--- src/rtl/riscv_pkg.sv ---
// Shared RISC-V definitions: base opcodes and the instruction-memory loader state encoding.
package riscv_pkg;

  // RV32I major opcodes (instruction bits [6:0])
  localparam logic [6:0] OPC_R      = 7'b0110011;
  localparam logic [6:0] OPC_I      = 7'b0010011;
  localparam logic [6:0] OPC_LOAD   = 7'b0000011;
  localparam logic [6:0] OPC_STORE  = 7'b0100011;
  localparam logic [6:0] OPC_BRANCH = 7'b1100011;
  localparam logic [6:0] OPC_JAL    = 7'b1101111;
  localparam logic [6:0] OPC_JALR   = 7'b1100111;
  localparam logic [6:0] OPC_LUI    = 7'b0110111;
  localparam logic [6:0] OPC_AUIPC  = 7'b0010111;

  // Loader sequencing: length bytes, payload words, final write, then release or error
  typedef enum logic [2:0] {
    IDLE,
    LEN_LO,
    LEN_HI,
    DATA,
    LAST,
    DONE,
    ERR
  } loader_state_t;

endpackage

--- src/rtl/opcode_legal.sv ---
// Flags whether a 7-bit opcode is one of the supported RV32I major opcodes.
module opcode_legal
  import riscv_pkg::*;
(
  input  logic [6:0] opcode,
  output logic       legal
);

  // Pure lookup against the base opcode set
  always_comb begin
    legal = 1'b0;
    case (opcode)
      OPC_R, OPC_I, OPC_LOAD, OPC_STORE, OPC_BRANCH,
      OPC_JAL, OPC_JALR, OPC_LUI, OPC_AUIPC: legal = 1'b1;
      default:                               legal = 1'b0;
    endcase
  end

endmodule

--- src/rtl/imem_loader.sv ---
// Byte-stream instruction-memory loader: reads a 16-bit word count, then
// assembles little-endian 32-bit words and writes them to consecutive
// addresses while holding the core in reset until the load completes.
module imem_loader
  import riscv_pkg::*;
#(
  parameter int ADDR_W = 8
) (
  input  logic              clk_i,
  input  logic              rst_i,
  input  logic              start_i,
  input  logic              byte_valid_i,
  input  logic [7:0]        byte_i,
  output logic              byte_ready_o,
  output logic              mem_wr_en_o,
  output logic [ADDR_W-1:0] mem_addr_o,
  output logic [31:0]       mem_wdata_o,
  output logic              core_rst_o,
  output logic              done_o,
  output logic              err_o,
  output logic [ADDR_W:0]   illegal_cnt_o
);

  // Wide enough to hold both the 16-bit count and the capacity 2^ADDR_W
  localparam int CW = (ADDR_W + 1 > 17) ? ADDR_W + 1 : 17;
  localparam logic [CW-1:0] ONE      = 1;
  localparam logic [CW-1:0] CAPACITY = ONE << ADDR_W;

  loader_state_t     state_reg, state_next;
  logic [7:0]        len_lo_reg;
  logic [ADDR_W-1:0] last_idx_reg;
  logic [ADDR_W-1:0] word_idx_reg;
  logic [1:0]        phase_reg;
  logic [23:0]       asm_reg;
  logic              mem_wr_en_reg;
  logic [ADDR_W-1:0] mem_addr_reg;
  logic [31:0]       mem_wdata_reg;
  logic [ADDR_W:0]   illegal_cnt_reg;

  logic              byte_ready;
  logic              xfer;
  logic              start_load;
  logic              word_done;
  logic              last_word;
  logic [15:0]       n_full;
  logic [CW-1:0]     n_ext;
  logic              opcode_ok;

  // The opcode of the word being completed lives in the first byte received
  opcode_legal u_opcode_legal (
    .opcode (asm_reg[6:0]),
    .legal  (opcode_ok)
  );

  assign n_full = {byte_i, len_lo_reg};
  assign n_ext  = {{(CW-16){1'b0}}, n_full};

  // State register
  always_ff @(posedge clk_i or posedge rst_i) begin
    if (rst_i) state_reg <= IDLE;
    else       state_reg <= state_next;
  end

  // Next-state decode and state-derived handshake/status outputs
  always_comb begin
    state_next = state_reg;
    byte_ready = 1'b0;
    start_load = 1'b0;
    xfer       = 1'b0;
    word_done  = 1'b0;
    last_word  = (word_idx_reg == last_idx_reg);
    core_rst_o = 1'b1;
    done_o     = 1'b0;
    err_o      = 1'b0;

    case (state_reg)
      LEN_LO, LEN_HI, DATA: byte_ready = 1'b1;
      default:              byte_ready = 1'b0;
    endcase
    xfer      = byte_valid_i & byte_ready;
    word_done = (state_reg == DATA) && xfer && (phase_reg == 2'd3);

    case (state_reg)
      IDLE, DONE, ERR: begin
        if (start_i) begin
          state_next = LEN_LO;
          start_load = 1'b1;
        end
      end
      LEN_LO: if (xfer) state_next = LEN_HI;
      LEN_HI: begin
        if (xfer) begin
          if (n_ext > CAPACITY)    state_next = ERR;
          else if (n_full == 16'd0) state_next = DONE;
          else                      state_next = DATA;
        end
      end
      DATA:    if (word_done && last_word) state_next = LAST;
      LAST:    state_next = DONE;
      default: state_next = IDLE;
    endcase

    if (state_reg == DONE) core_rst_o = 1'b0;
    if (state_reg == DONE) done_o     = 1'b1;
    if (state_reg == ERR)  err_o      = 1'b1;
  end

  // Length capture, word assembly, memory write port and illegal-opcode count
  always_ff @(posedge clk_i or posedge rst_i) begin
    if (rst_i) begin
      len_lo_reg      <= '0;
      last_idx_reg    <= '0;
      word_idx_reg    <= '0;
      phase_reg       <= '0;
      asm_reg         <= '0;
      mem_wr_en_reg   <= 1'b0;
      mem_addr_reg    <= '0;
      mem_wdata_reg   <= '0;
      illegal_cnt_reg <= '0;
    end else begin
      mem_wr_en_reg <= 1'b0;
      if (start_load) begin
        illegal_cnt_reg <= '0;
        word_idx_reg    <= '0;
        phase_reg       <= '0;
      end
      if (state_reg == LEN_LO && xfer) len_lo_reg <= byte_i;
      if (state_reg == LEN_HI && xfer) last_idx_reg <= ADDR_W'(n_ext - ONE);
      if (state_reg == DATA && xfer) begin
        phase_reg <= phase_reg + 2'd1;
        // Shift in from the top so byte 0 lands in [7:0] after three bytes
        if (phase_reg != 2'd3) asm_reg <= {byte_i, asm_reg[23:8]};
      end
      if (word_done) begin
        mem_wr_en_reg <= 1'b1;
        mem_addr_reg  <= word_idx_reg;
        mem_wdata_reg <= {byte_i, asm_reg};
        word_idx_reg  <= word_idx_reg + {{(ADDR_W-1){1'b0}}, 1'b1};
        if (!opcode_ok) illegal_cnt_reg <= illegal_cnt_reg + {{ADDR_W{1'b0}}, 1'b1};
      end
    end
  end

  assign byte_ready_o  = byte_ready;
  assign mem_wr_en_o   = mem_wr_en_reg;
  assign mem_addr_o    = mem_addr_reg;
  assign mem_wdata_o   = mem_wdata_reg;
  assign illegal_cnt_o = illegal_cnt_reg;

endmodule

--- config.mk ---
export PLATFORM = asap7
export DESIGN_NAME = imem_loader
export DESIGN_NICKNAME = d
export VERILOG_FILES = /design/src/rtl/riscv_pkg.sv /design/src/rtl/opcode_legal.sv /design/src/rtl/imem_loader.sv
export SDC_FILE = /design/constraint.sdc
export NUM_CORES = 1
export LEC_CHECK = 0
export BUFFER_PORTS_ARGS = -buffer_cell BUFx2_ASAP7_75t_R
export CAP_MARGIN = 10
export CORE_MARGIN = 1.5
export CORE_UTILIZATION = 53
export CORNER = TC
export DETAILED_ROUTE_END_ITERATION = 8
export GPL_TIMING_DRIVEN = 0
export PLACE_DENSITY_LB_ADDON = 0.3
export SYNTH_ARGS = -nofsm -noshare
export SYNTH_HDL_FRONTEND = slang
export SYNTH_HIERARCHICAL = 1
export SYNTH_MINIMUM_KEEP_SIZE = 0
export SYNTH_SLANG_ARGS = --single-unit
--- constraint.sdc ---
# times in ps, capacitances in fF
create_clock -name clk_i -period 256 [get_ports clk_i]
set_input_delay 12.8 -clock clk_i [delete_from_list [all_inputs] [get_ports clk_i]]
set_output_delay 12.8 -clock clk_i [all_outputs]
set_load 2 [all_outputs]
### After elaboration in Yosys (flattened, before gate mapping)

Index checks and enable logic that the tools add are counted.

| storage, ports and cells | value |
|---|---|
| bits in registers | 103 |
| bits in latches | 0 |
| memory bits (writable) | 0 |
| memory bits (read-only) | 0 |
| input bits | 12 |
| output and inout bits | 54 |
| memories kept | 0 |

| operators by class | value |
|---|---|
| add/subtract/negate cells | 4 |
| multiply operators | 0 |
| divide/modulo/power cells | 0 |
| order comparisons | 1 |
| equality and inequality tests | 22 |
| shift-type cells | 0 |
| mux-type cells | 22 |
| bitwise gates (word level) | 1 |
| reduce and logical (&&, ||, !) cells | 14 |

Operator list:

| cell | count |
|---|---|
| two-way mux 9 bit | 3 |
| == test 7 x 6 -> 1 bit, second input constant | 3 |
| == test 7 bit, second input constant | 3 |
| two-way mux 3 bit | 6 |
| greater-than comparator 16 x 9 -> 1 bit, second input constant | 1 |
| zero test 16 bit | 1 |
| two-way mux 8 bit | 2 |
| case mux 3 bit (5 select lines) | 1 |
| == test 7 x 5 -> 1 bit, second input constant | 2 |
| inequality test 2 bit, second input constant | 5 |
| adder 9 x 1 -> 9 bit, second input constant | 1 |
| == test 3 bit, second input constant | 3 |
| OR reduction 9 bit | 1 |
| adder 8 x 1 -> 8 bit, second input constant | 1 |
| == test 8 bit | 1 |
| two-way mux 1 bit | 8 |
| subtractor 8 x 1 -> 8 bit, second input constant | 1 |
| == test 7 x 2 -> 1 bit, second input constant | 1 |
| == test 3 x 2 -> 1 bit, second input constant | 2 |
| OR reduction 3 bit | 2 |
| logical AND 1 bit | 5 |
| two-way mux 2 bit | 2 |
| AND reduction 4 bit | 1 |
| nonzero test 2 bit | 2 |
| other kinds (6) | 6 |

### Longest topological paths before layout

Gate-level depths: netlist of run 1.

| logic depth | value |
|---|---|
| depth in word-level cells | 9 |
| depth in mapped cells | 10 |
| mapped depth without buffers | 8 |

### By module

Netlist of run 1, hierarchy kept.

By module, submodules not included:

| module | instances | cells each | area an instance (µm²) | seq. area each (µm²) |
|---|---|---|---|---|
| imem_loader | 1 | 509 | 76.078 | 39.045 |
| opcode_legal | 1 | 7 | 0.714 | 0.000 |

### Least setup slack after synthesis of run 1

No wires, ideal clock.

| path | value |
|---|---|
| path kind | register to register |
| start point | register state_reg[0] |
| end point | register word_idx_reg[2] |
| arrival time | 259.6 ps |
| data required time | 235.1 ps |
| slack | -24.4 ps |
| cell stages (with the launch flop) | 7 |
| path buffers | 1 |
| period minus slack after synthesis | 280.4 ps |
| path through | DFFASRHQNx1 -> BUFx2 -> NAND3x1 -> OA31x2 -> AOI211x1 -> OAI21x1 -> AO32x2 |

| between the ends | value |
|---|---|
| word-level cells in the longest chain between the ends | 7 |
| elaborated cells between the ends (all ways) | 15 |
| classes of those cells | eq/ne (5); mux (3); bitwise (1); reduce/logical (6) |

Ends and longest elaborated chain:

| item | line | source |
|---|---|---|
| start: declaration | imem_loader.sv:29 | `loader_state_t state_reg, state_next;` |
| start signal: assignment | imem_loader.sv:61 | `else state_reg <= state_next;` |
| == test 3 x 1 -> 1 bit (tied with other cells) | imem_loader.sv:76 | `case (state_reg)` |
| OR reduction 3 bit | imem_loader.sv:76 |  |
| two-way mux 1 bit | imem_loader.sv:76 |  |
| bitwise AND 1 bit | imem_loader.sv:80 | `xfer = byte_valid_i & byte_ready;` |
| logical AND 1 bit (2 in a row) | imem_loader.sv:81 | `word_done = (state_reg == DATA) && xfer && (phase_reg == 2'd3);` |
| two-way mux 8 bit or nonzero test 2 bit (tied branches) | -- |  |
| end signal: assignment | imem_loader.sv:138 | `word_idx_reg <= word_idx_reg + {{(ADDR_W-1){1'b0}}, 1'b1};` |
| end: declaration | imem_loader.sv:32 | `logic [ADDR_W-1:0] word_idx_reg;` |

Parallel ways exist; a longest one is shown, timed or not.
A chain may end at the register's enable or synchronous reset.

### Worst setup path after layout of run 1

| path | value |
|---|---|
| start point | register state_reg[1] |
| end point | register illegal_cnt_reg[8], in the netlist illegal_cnt_o[8] |

| between the ends | value |
|---|---|
| word-level cells in the longest chain between the ends | 7 |
| elaborated cells between the ends (all ways) | 16 |
| classes of those cells | eq/ne (5); mux (5); bitwise (1); reduce/logical (5) |

Ends and longest elaborated chain:

| item | line | source |
|---|---|---|
| == test 3 x 1 -> 1 bit (tied with other cells) | imem_loader.sv:76 |  |
| OR reduction 3 bit | imem_loader.sv:76 |  |
| two-way mux 1 bit | imem_loader.sv:76 |  |
| bitwise AND 1 bit | imem_loader.sv:80 |  |
| logical AND 1 bit (2 in a row) | imem_loader.sv:81 |  |
| two-way mux 9 bit (*) | imem_loader.sv:134 | `if (word_done) begin` |
| end signal: assignment | imem_loader.sv:139 | `if (!opcode_ok) illegal_cnt_reg <= illegal_cnt_reg + {{ADDR_W{1'b0}}, 1'b1};` |
| end: declaration | imem_loader.sv:38 | `logic [ADDR_W:0] illegal_cnt_reg;` |

Every way passes the cells marked *; elsewhere a longest branch is shown, timed or not.

==> results of run 1 <==
[cells by family (layout without fill, tap and decap cells)]
family / after synthesis / after routing / share of synthesized area
other: 1 / 103 / 0.0005696
AOI/OAI and AO/OA: 128 / 128 / 0.1806
DFF: 103 / 103 / 0.5084
and+or+nand+nor: 153 / 153 / 0.1842
buffers and inverters: 113 / 258 / 0.08904
adders and majority gates: 1 / 1 / 0.001709
xor gates and xnor gates: 17 / 17 / 0.03550
[power groups by stage]
stage	clock, mW	combinational [mW]	sequential, mW
4_1_cts	0.267	0.811	0.718
6_report	0.264	0.861	0.718
5_1_grt	0.281	0.900	0.728
3_5_place_dp	0	0.711	0.735
2_1_floorplan	0	0.598	0.716
3_3_place_gp	0	0.698	0.734
[placed cells by master, fill, tap and decap left out, drive strengths merged]
cell       synthesis  layout
OA211              1       1
AO32               4       4
NOR3               1       1
DFFASRHQN        103     103
AND2              23      23
NOR2              14      14
AO21              24      24
INV               86      89
AND4               5       5
OA21              67      67
AOI21             16      16
OR2                2       2
NAND3              1       1
AND5               3       3
OR4               11      11
XNOR2              8       8
XOR2               9       9
OR3               31      31
OA31               2       2
MAJ                1       1
TIEHI              1     103
CKINVDC            0       3
OAI21              9       9
AOI211             2       2
AO22               1       1
BUF               27     166
NAND2             49      49
AND3              13      13
AO211              2       2
[final cells by class]
cell class / count / area (µm²)
Buffer: 25 / 3.907
Clock buffer: 10 / 1.094
Clock inverter: 6 / 1.239
Fill cell: 685 / 42.14
Inverter: 86 / 3.966
Multi-Input combinational cell: 299 / 31.84
Sequential cell: 103 / 39.05
Tap cell: 88 / 2.566
Tie cell: 103 / 4.505
Timing Repair Buffer: 131 / 12.12
[layer usage]
layer / global-route usage / wire length (µm) / vias up
M1: - / - / 2050
M2: 0.2028 / 607 / 3060
M3: 0.1745 / 807 / 360
M4: 0.01663 / 165 / 49
M5: 0.02137 / 38 / 0
M6: 0 / 0 / 0
M7: 0 / 0 / -
[worst max-delay path by stage]
stage	end	slack, ps	depth (start not counted)
floorplan	word_idx_reg[2]	-21	8
global placement	asm_reg[17]	-39	6
detailed placement	asm_reg[17]	-43	6
CTS	illegal_cnt_o[8]	-28	6
global route	illegal_cnt_o[5]	-34	6
finish	illegal_cnt_o[8]	-29	6
[per-stage QoR]
stage          worst slack [ps]  utilization  area [µm²]  power (mW)  instances
2_1_floorplan            -20.68            -       81.59       1.314        618
5_1_grt                  -34.32       0.7041       100.3       1.908        851
3_3_place_gp             -39.12       0.6237       88.82       1.432        770
4_1_cts                  -27.78       0.6833       97.31       1.795        833
6_report                 -29.19       0.7041       100.3       1.843        851
3_5_place_dp             -43.14       0.6291       89.59       1.446        772
[critical path, stage by stage (launching register included)]
cell                     delay, ps
DFFASRHQNx1_ASAP7_75t_R         65
BUFx6f_ASAP7_75t_R              24
OR4x1_ASAP7_75t_R               48
BUFx3_ASAP7_75t_R               25
OR4x2_ASAP7_75t_R               55
OR4x1_ASAP7_75t_R               39
AO21x1_ASAP7_75t_R              23
[timing repair]
item | in CTS | in global routing
resized for setup | 46 | 30
setup endpoints to repair | 105 | 90
pin swaps | 18 | 12
hold buffers | 26 | 3
hold endpoints to repair | 53 | 4
setup buffers | 18 | 11
cloned | 2 | 5
==> implementation parameters, run 1 <==
Parameter                              Value

Status
  Status    finished, violations left
  Failing checks    negative setup slack

Pwr
  Share of total power in the clock network    0.143
  Pleak    81.94 nW
  Sequential power share    0.390
  Switching power as a share of total power    0.3707
  Cell-internal power    1.160 mW
  Total power divided by cell area    18380 nW/µm²
  IR Drop Worst-Case VDD    0.005635 V
  P_sw    683.3 µW
  Share of power burned in combinational logic    0.467

Worst hold path
  Hold path endpoint    mem_wdata_o[25]
  Hold Path Class    in2reg
  Hold path depth    4
  Critical hold path startpoint    byte_i[1]

Worst setup path
  Worst path required time    319 ps
  Slack of the worst reg-to-reg path    -29 ps
  FF-to-FF path depth    6
  Origin of the critical flop-to-flop path    state_reg[1]
  Kind of start point of the critical path    flop
  Destination of the worst register-to-register timing path    illegal_cnt_o[8]
  Crit path DAT    349 ps
  Beginning of the critical path    state_reg[1]
  Classification of the worst setup path    reg2reg
  Largest fanout of any net on the critical path    7
  Type of element capturing the critical path    flop

Routing
  Via density    6.485
  Total iterations of the first detailed-routing run    4
  Via total after detailed routing    5519
  Total wirelength of the detailed-routed design    1618 µm
  Routed wire length per instance    1.901 µm
  DRC viols    0
  Post-DRT Antenna Nets    0
  Drt first-iter violations    171

Synthesis
  Synthesized area per cell    0.1488 µm²
  Count of mapped cells out of synthesis    516
  Post-synthesis instance area    76.79 µm²
  Cell types with the largest area share after synthesis    DFFASRHQNx1_ASAP7_75t_R 51%, OA21x2_ASAP7_75t_R 8.9%, NAND2x1_ASAP7_75t_R 5.6%
  Count of yosys warnings during synthesis    33
  Most common cell in the synthesized netlist    DFFASRHQNx1_ASAP7_75t_R
  Commonest register cell after synthesis    DFFASRHQNx1_ASAP7_75t_R
  Cell accounting for the most synthesized area    DFFASRHQNx1_ASAP7_75t_R
  Number of different library cells in the post-synthesis netlist    37
  Asr flop ratio synth    1.000
  Top-area cell type share of the netlist area    0.5084
  Top cell types by occurrence after synthesis    103 x DFFASRHQNx1_ASAP7_75t_R, 84 x INVx1_ASAP7_75t_R, 67 x OA21x2_ASAP7_75t_R
  Post-synthesis register bit count    103
  Portion of the post-synthesis area used by sequential elements    0.5084

Timing
  Worst slew margin relative to its limit    0.6004
  Fmax    3.506 GHz
  Worst clock skew    5.272 ps
  Accumulated negative setup slack    -860.5 ps
  Post-route worst setup slack    -29.19 ps
  Final Max Slew Viols    0
  Smallest hold slack    5.199 ps
  Number of failing setup endpoints in the final timing report    59
  Share of the clock period used by the worst path after layout    1.114
  Clock period minus final worst setup slack    285.2 ps
  RSZ-0062 raised after global routing    true
  Final Hold Fails    0
  Transition time of the tightest slew-check pin    127.9 ps

Layout
  Max FFs per register    32
  Layout-stage area growth over the synthesis result    30.59%
  Number of nets in the final layout    770
  Antenna Diode Count    0
  Fraction of final layout cells with drive strength greater than 1    0.4063

Die
  Effective utilization at floorplan    0.5392
  Die W    15.04 µm
  Ports placed on the boundary    66
  Overall die height    15.04 µm
  Area of the die    226.1 µm²
  Core Footprint    142.4 µm²
  Std cell rows    44

Placement
  Number of input and output port buffers inserted    64
  Post-detail-place hpwl    1124 µm
  RePlAce Congestion    0.5495

GRT
  All-Layer GR Usage    0.08536
  GR Overflow Total    0
  Pin count of the biggest net entering global routing    45
  Vias in the first global route    5061
  First-pass GRT wire length    2529 µm

Clocking
  CTS HTree Levels    3
  Clock transition time at the flip-flop clock pins of the worst setup and hold paths    31 ps
  Clock Tree Root    BUFx4_ASAP7_75t_R
  CTS tree    done
  Max clock buf depth    2
  Num CTS Buffers    9
  Number of sinks handled by clock tree synthesis    103
  Clock latency on the worst-skew pair    68 ps

Flow run
  Max Cap Viol    0
Note: power is estimated with default switching activity, not from simulation.
==> run 2, diff against run 1 <==
- GPL_TIMING_DRIVEN: 0 -> not set
- REMOVE_ABC_BUFFERS: not set -> 1
==> implementation parameters, run 2 (synthesis results as in run 1) <==
Parameter                              Value

Routing
  Post-DRT Antenna Nets    0 (unchanged)
  Via total after detailed routing    5806 (+5.2%)
  Routed wire length per instance    1.915 µm (+0.72%)
  DRC viols    0 (unchanged)
  Total iterations of the first detailed-routing run    4 (unchanged)
  Total wirelength of the detailed-routed design    1710 µm (+5.7%)
  Via density    6.502 (+0.25%)
  Drt first-iter violations    176 (+2.9%)
  Wire length on M4    184 µm (+12%)
  M3 WL post-DR    888 µm (+10%)
  Detailed-routing wirelength on M2    594 µm (-2.1%)

Layout
  Final Cell Area    104.9 µm² (+4.6%)
  Sequential standard cell area    39.05 µm² (unchanged)
  Most used cells in the layout excluding fill and tap cells    103 x DFFASRHQNx1_ASAP7_75t_R, 103 x TIEHIx1_ASAP7_75t_R, 86 x BUFx2_ASAP7_75t_R, 76 x INVx1_ASAP7_75t_R, 70 x BUFx3_ASAP7_75t_R
  Number of filler instances in the final layout    641 (-6.4%)
  Area occupied by multi-input gates    33.05 µm² (+3.8%)
  Max FFs per register    32 (unchanged)
  Number of nets in the final layout    812 (+5.5%)
  Fraction of final layout cells with drive strength greater than 1    0.4683 (+0.06203)
  Layout-stage area growth over the synthesis result    36.60%
  Antenna Diode Count    0 (unchanged)

Worst setup path
  Largest fanout of any net on the critical path    5 (-2)
  Crit path DAT    331 ps (-18 ps)
  Buf/Inv on CP    2 (unchanged)
  Critical-path top delay cell    DFFASRHQNx1_ASAP7_75t_R
  Slowest Stage Delay on Critical Path    72 ps (+7 ps)
  Type of element capturing the critical path    flop
  Critical path's top delay family    flip-flops
  Classification of the worst setup path    reg2reg
  Worst path required time    310 ps (-9 ps)
  Kind of start point of the critical path    flop
  FF-to-FF path depth    7 (+1)
  Worst-path cell chain    BUFx3, BUFx6f, XOR2x2, NOR2x1, NOR3x1, AO211x2, OA211x2
  Cell depth of the worst setup path    7 (+1)

Timing
  Clock period minus final worst setup slack    276.8 ps (-8.379 ps)
  Transition time of the tightest slew-check pin    133.7 ps (+5.835 ps)
  Share of the clock period used by the worst path after layout    1.081 (-0.03273)
  Final Hold Fails    0 (unchanged)
  Post-route worst setup slack    -20.81 ps (+8.379 ps)
  Fmax    3.613 GHz (+3.0%)
  Worst clock skew    6.786 ps (+1.515 ps)
  Worst slew margin relative to its limit    0.5822 (-0.01823)
  Number of failing setup endpoints in the final timing report    65 (+10%)
  RSZ-0062 raised after global routing    true
  Final Max Slew Viols    0 (unchanged)
  Accumulated negative setup slack    -591.5 ps (+269.0 ps)

Clocking
  Max clock buf depth    2 (unchanged)
  Clock Tree Root    BUFx4_ASAP7_75t_R
  CTS HTree Levels    3 (unchanged)
  Clock transition time at the flip-flop clock pins of the worst setup and hold paths    32 ps (about the same)
  CTS tree    done
  Clock latency on the worst-skew pair    70 ps (+2 ps)
  Number of sinks handled by clock tree synthesis    103 (unchanged)
  Num CTS Buffers    9 (unchanged)

Flow run
  Max Cap Viol    0 (unchanged)

Die
  Core Footprint    142.4 µm² (unchanged)
  Area of the die    226.1 µm² (unchanged)
  Ports placed on the boundary    66 (unchanged)
  Std cell rows    44 (unchanged)
  Effective utilization at floorplan    0.5392 (unchanged)
  Overall die height    15.04 µm (unchanged)
  Die W    15.04 µm (unchanged)

Placement
  RePlAce Congestion    0.5605 (+2.0%)
  Post-detail-place hpwl    1090 µm (-3.1%)
  Post-placement cell area    91.18 µm² (+1.8%)
  Number of input and output port buffers inserted    65 (+1.6%)

Pwr
  Pleak    91.78 nW (+12%)
  Total power divided by cell area    18980 nW/µm² (+3.3%)
  Post-layout total power    1.991 mW (+8.0%)
  IR Drop Worst-Case VDD    0.004851 V (-14%)

GRT
  Vias in the first global route    5230 (+3.3%)
  GR Overflow Total    0 (unchanged)
  All-Layer GR Usage    0.08689 (+0.001529)
  Pin count of the biggest net entering global routing    49 (+8.9%)
  First-pass GRT wire length    2557 µm (+1.1%)

Status
  Status    finished, violations left
  Failing checks    negative setup slack

Worst hold path
  Hold Path Class    in2reg
  Hold path depth    4 (unchanged)
[run 2: cell count changes in the layout (fill, tap and decap cells not counted), moves of 3 or more]
cell,before,now
NAND2x1_ASAP7_75t_R,43,22
BUFx2_ASAP7_75t_R,91,86
BUFx6f_ASAP7_75t_R,13,30
NAND2x2_ASAP7_75t_R,6,27
BUFx3_ASAP7_75t_R,34,70
INVx6_ASAP7_75t_R,1,4
[run 2: through the flow]
stage	utilization	hold WS [ps]	instances	setup slack [ps]
2_1_floorplan	-	23.47	591	-129.6
5_1_grt	0.7366	-0.4071	893	-29.77
3_3_place_gp	0.6403	33.69	802	-23.47
4_1_cts	0.6860	0.3968	858	-16.43
6_report	0.7366	2.675	893	-20.81
3_5_place_dp	0.6403	35.10	802	-30.70
[run 2: final timing paths]
path                                     from               to  slack [ps]
worst min-delay path                byte_i[4]  mem_wdata_o[28]           3
worst min register to register  mem_addr_o[6]    mem_addr_o[6]          57
max in group asynchronous               rst_i  mem_wdata_o[27]         193
worst max register to register   state_reg[1]     state_reg[0]         -21
worst max-delay path             state_reg[1]     state_reg[0]         -21
min in group asynchronous               rst_i  mem_wdata_o[18]           8
[run 2: layout make-up]
| class | count | share of cell area |
|---|---|---|
| sequential | 103 | 0.3722 |
| multi-input combinational | 299 | 0.3151 |
| inverter | 86 | 0.03905 |
| clock inverter | 4 | 0.004309 |
| timing repair buffer | 197 | 0.1878 |
| clock buffer | 12 | 0.01306 |
| tap | 88 | 0.02446 |
| timing repair inverter | 1 | 0.001112 |
| tie | 103 | 0.04295 |
[run 2: tightest hold or removal path: cells and delay by family]
family                 cells  cell delay [ps]
AOI/OAI and AO/OA          1               17
and+or+nand+nor            1               26
buffers and inverters      2               36
[run 2: timing repair]
item                       in CTS  in global routing
hold endpoints to repair       53                  8
setup endpoints to repair      73                 88
gates cloned                    4                  7
hold buffers                   20                  4
resized for setup              34                 83
setup buffers                  17                 25
pin swaps                      23                 18
[run 2: routing by layer]
metal,share of wire,global-route usage,up-vias
M7,0,0,-
M1,-,-,2134
M4,0.11,0.02218,44
M6,0,0,0
M2,0.35,0.1960,3239
M3,0.52,0.1795,389
M5,0.025,0.02532,0
[run 2: where the power goes]
part | leakage (nW) | switching (mW) | internal [mW] | total [mW]
clock | 2.28 | 0.171 | 0.108 | 0.279
sequential | 18.1 | 0.118 | 0.602 | 0.720
combinational | 71.4 | 0.435 | 0.557 | 0.991
total | 91.8 | 0.724 | 1.27 | 1.99
==> run 3, diff against run 2 <==
- PLACE_DENSITY: not set -> 0.83
- PLACE_DENSITY_LB_ADDON: 0.3 -> not set
- RECOVER_POWER: not set -> 25
- SYNTH_HIERARCHICAL: 1 -> not set
- SYNTH_MINIMUM_KEEP_SIZE: 0 -> not set
==> implementation parameters, run 3 <==
Parameter                              Value

Die
  Ports placed on the boundary    66 (unchanged)
  Effective utilization at floorplan    0.5453 (+0.006075)
  Die W    14.89 µm (-1.0%)
  Std cell rows    43 (-2.3%)
  Area of the die    221.6 µm² (-2.0%)
  Overall die height    14.89 µm (-1.0%)
  Core Footprint    137.3 µm² (-3.6%)

Layout
  Layout-stage area growth over the synthesis result    30.71%
  Sequential standard cell area    39.05 µm² (unchanged)
  Most used cells in the layout excluding fill and tap cells    103 x DFFASRHQNx1_ASAP7_75t_R, 103 x TIEHIx1_ASAP7_75t_R, 87 x BUFx2_ASAP7_75t_R, 69 x NAND2x1_ASAP7_75t_R, 68 x OA21x2_ASAP7_75t_R
  Max FFs per register    32 (unchanged)
  Fraction of final layout cells with drive strength greater than 1    0.4227 (-0.04560)
  Antenna Diode Count    0 (unchanged)
  Number of filler instances in the final layout    618 (-3.6%)
  Area occupied by multi-input gates    31.73 µm² (-4.0%)
  Number of nets in the final layout    764 (-5.9%)

Pwr
  Share of total power in the clock network    0.120 (-0.020)
  P_sw    786.7 µW (+8.6%)
  IR Drop Worst-Case VDD    0.009518 V (+96%)
  Sequential power share    0.384 (+0.022)
  Pleak    79.92 nW (-13%)
  Switching power as a share of total power    0.3614 (-0.002367)
  Share of power burned in combinational logic    0.496 (-0.002)
  Total power divided by cell area    22240 nW/µm² (+17%)
  Cell-internal power    1.390 mW (+9.7%)

Synthesis
  Post-synthesis instance area    74.87 µm² (-2.5%)
  Portion of the post-synthesis area used by sequential elements    0.5215 (+0.01307)
  Post-synthesis register bit count    103 (unchanged)
  Count of mapped cells out of synthesis    497 (-3.7%)
  Synthesized area per cell    0.1506 µm² (+1.2%)
  Cell types with the largest area share after synthesis    DFFASRHQNx1_ASAP7_75t_R 52%, OA21x2_ASAP7_75t_R 9.3%, NAND2x1_ASAP7_75t_R 8.4%
  Cell accounting for the most synthesized area    DFFASRHQNx1_ASAP7_75t_R
  Top cell types by occurrence after synthesis    103 x DFFASRHQNx1_ASAP7_75t_R, 72 x NAND2x1_ASAP7_75t_R, 70 x INVx1_ASAP7_75t_R
  Most common cell in the synthesized netlist    DFFASRHQNx1_ASAP7_75t_R
  Count of yosys warnings during synthesis    1 (-97%)
  Asr flop ratio synth    1.000 (unchanged)
  Commonest register cell after synthesis    DFFASRHQNx1_ASAP7_75t_R
  Number of different library cells in the post-synthesis netlist    34 (-8.1%)
  Top-area cell type share of the netlist area    0.5215 (+0.01307)

Worst setup path
  Beginning of the critical path    state_reg[2]
  Worst path required time    306 ps (-4 ps)
  Kind of start point of the critical path    flop
  Origin of the critical flop-to-flop path    state_reg[2]
  Type of element capturing the critical path    flop
  Classification of the worst setup path    reg2reg
  Crit path DAT    328 ps (-3 ps)
  Largest fanout of any net on the critical path    18 (+13)

Routing
  Drt first-iter violations    182 (+3.4%)
  Detailed-routing wirelength on M2    548 µm (-7.7%)
  M3 WL post-DR    820 µm (-7.7%)
  DRC viols    0 (unchanged)
  Total wirelength of the detailed-routed design    1547 µm (-9.5%)
  Routed wire length per instance    1.835 µm (-4.2%)
  Wire length on M4    138 µm (-25%)
  Via total after detailed routing    5514 (-5.0%)
  Post-DRT Antenna Nets    0 (unchanged)
  Total iterations of the first detailed-routing run    4 (unchanged)
  Via density    6.541 (+0.60%)

Clocking
  Clock transition time at the flip-flop clock pins of the worst setup and hold paths    30 ps (-2 ps)
  Number of sinks handled by clock tree synthesis    103 (unchanged)
  CTS tree    done
  Clock Tree Root    BUFx4_ASAP7_75t_R
  Max clock buf depth    2 (unchanged)
  Clock latency on the worst-skew pair    68 ps (-2 ps)
  Num CTS Buffers    9 (unchanged)
  CTS HTree Levels    3 (unchanged)

Timing
  Final Hold Fails    0 (unchanged)
  Final Max Slew Viols    0 (unchanged)
  Worst slew margin relative to its limit    0.4455 (-0.1367)
  Worst clock skew    5.281 ps (-1.505 ps)
  Post-route worst setup slack    -21.29 ps (-0.4849 ps)
  Transition time of the tightest slew-check pin    177.4 ps (+43.73 ps)
  Clock period minus final worst setup slack    277.3 ps (+0.4849 ps)
  RSZ-0062 raised after global routing    true
  Accumulated negative setup slack    -711.3 ps (-119.8 ps)
  Share of the clock period used by the worst path after layout    1.083 (+0.001894)
  Number of failing setup endpoints in the final timing report    61 (-6.2%)
  Fmax    3.606 GHz (-0.17%)

Placement
  Worst-case setup slack after placement    -21.64 ps (+9.057 ps)
  Number of input and output port buffers inserted    65 (unchanged)
  RePlAce Congestion    0.5484 (-2.2%)
  Post-detail-place hpwl    1074 µm (-1.4%)

GRT
  First-pass GRT wire length    2444 µm (-4.4%)
  Vias in the first global route    4954 (-5.3%)
  All-Layer GR Usage    0.08249 (-0.004403)
  GR Overflow Total    0 (unchanged)
  Pin count of the biggest net entering global routing    41 (-16%)

Flow run
  Max Cap Viol    0 (unchanged)

Status
  Failing checks    negative setup slack
  Status    finished, violations left

Worst hold path
  Critical hold path startpoint    byte_i[0]
  Hold Path Class    in2reg
## run 3: changes by cell type in the layout (fill, tap and decap cells not counted), moves of 9 or more
| cell | previous run | this run |
|---|---|---|
| INVx1_ASAP7_75t_R | 76 | 67 |
| BUFx3_ASAP7_75t_R | 70 | 51 |
| OR3x1_ASAP7_75t_R | 30 | 8 |
| NAND2x2_ASAP7_75t_R | 27 | 4 |
| BUFx6f_ASAP7_75t_R | 30 | 21 |
| AO21x1_ASAP7_75t_R | 24 | 11 |
| NAND2x1_ASAP7_75t_R | 22 | 69 |
## run 3: worst paths after layout
path	endpoint	slack, ps	cells after the start
min in group asynchronous	mem_wdata_o[1]	27	5
max in group asynchronous	last_idx_reg[1]	169	5
hold reg to reg	mem_addr_o[6]	58	1
setup / recovery	word_idx_reg[7]	-21	7
hold / removal	mem_wdata_o[24]	5	5
setup reg to reg	word_idx_reg[7]	-21	7
## run 3: power by group through the flow
stage / logic (mW) / registers [mW] / clock network (mW)
after floorplan: 0.629 / 0.875 / 0
after global placement: 0.952 / 0.844 / 0
after detailed placement: 0.967 / 0.847 / 0
after CTS: 1.02 / 0.834 / 0.263
after global routing: 1.13 / 0.846 / 0.278
final: 1.08 / 0.835 / 0.261
## run 3: metal layers
| metal | track usage | share of wire |
|---|---|---|
| M4 | 0.01948 | 0.089 |
| M3 | 0.1751 | 0.53 |
| M6 | 0 | 0 |
| M5 | 0.02147 | 0.025 |
| M2 | 0.1849 | 0.35 |
| M7 | 0 | 0 |
## run 3: kinds of logic after synthesis
family	Yosys count	share of synthesized area
DFF	103	0.5215
and+or+nand+nor	161	0.1953
buffers and inverters	94	0.06699
xor gates and xnor gates	18	0.03856
other	1	0.0005842
AOI/OAI and AO/OA	120	0.1770
## run 3: worst max-delay path, cell delays in order (launching register included)
cell	delay, ps
DFFASRHQNx1_ASAP7_75t_R	71
NAND2x1_ASAP7_75t_R	16
OR5x1_ASAP7_75t_R	48
BUFx3_ASAP7_75t_R	26
INVx4_ASAP7_75t_R	8
BUFx6f_ASAP7_75t_R	28
AND2x2_ASAP7_75t_R	30
AO221x1_ASAP7_75t_R	28
## run 3: through the flow
| step | cells | util | cell area (µm²) | hold WS (ps) | power, mW |
|---|---|---|---|---|---|
| finish | 843 | 0.7128 | 97.86 | 5.218 | 2.177 |
| global placement | 784 | 0.6582 | 90.37 | 37.09 | 1.796 |
| global route | 843 | 0.7128 | 97.86 | 0.7805 | 2.253 |
| CTS | 829 | 0.6956 | 95.50 | 1.879 | 2.116 |
| detailed placement | 784 | 0.6582 | 90.37 | 37.75 | 1.814 |
| floorplan | 576 | - | 77.46 | 23.47 | 1.504 |
## run 3: layout make-up
cell class,count,share of cell area
clock inverter,5,0.007002
clock buffer,11,0.01222
timing repair buffer,163,0.1529
inverter,71,0.03308
multi-input combinational,301,0.3242
sequential,103,0.3990
tie,103,0.04604
tap,86,0.02563
## run 3: what timing repair did
action / 4_1_cts / 5_1_grt
hold buffers: 21 / 2
gates cloned: 1 / 5
setup buffers: 7 / 7
endpoints found under the setup margin: 87 / 88
resized for setup: 28 / 29
pin swaps: 11 / 11
hold endpoints to repair: 54 / 4
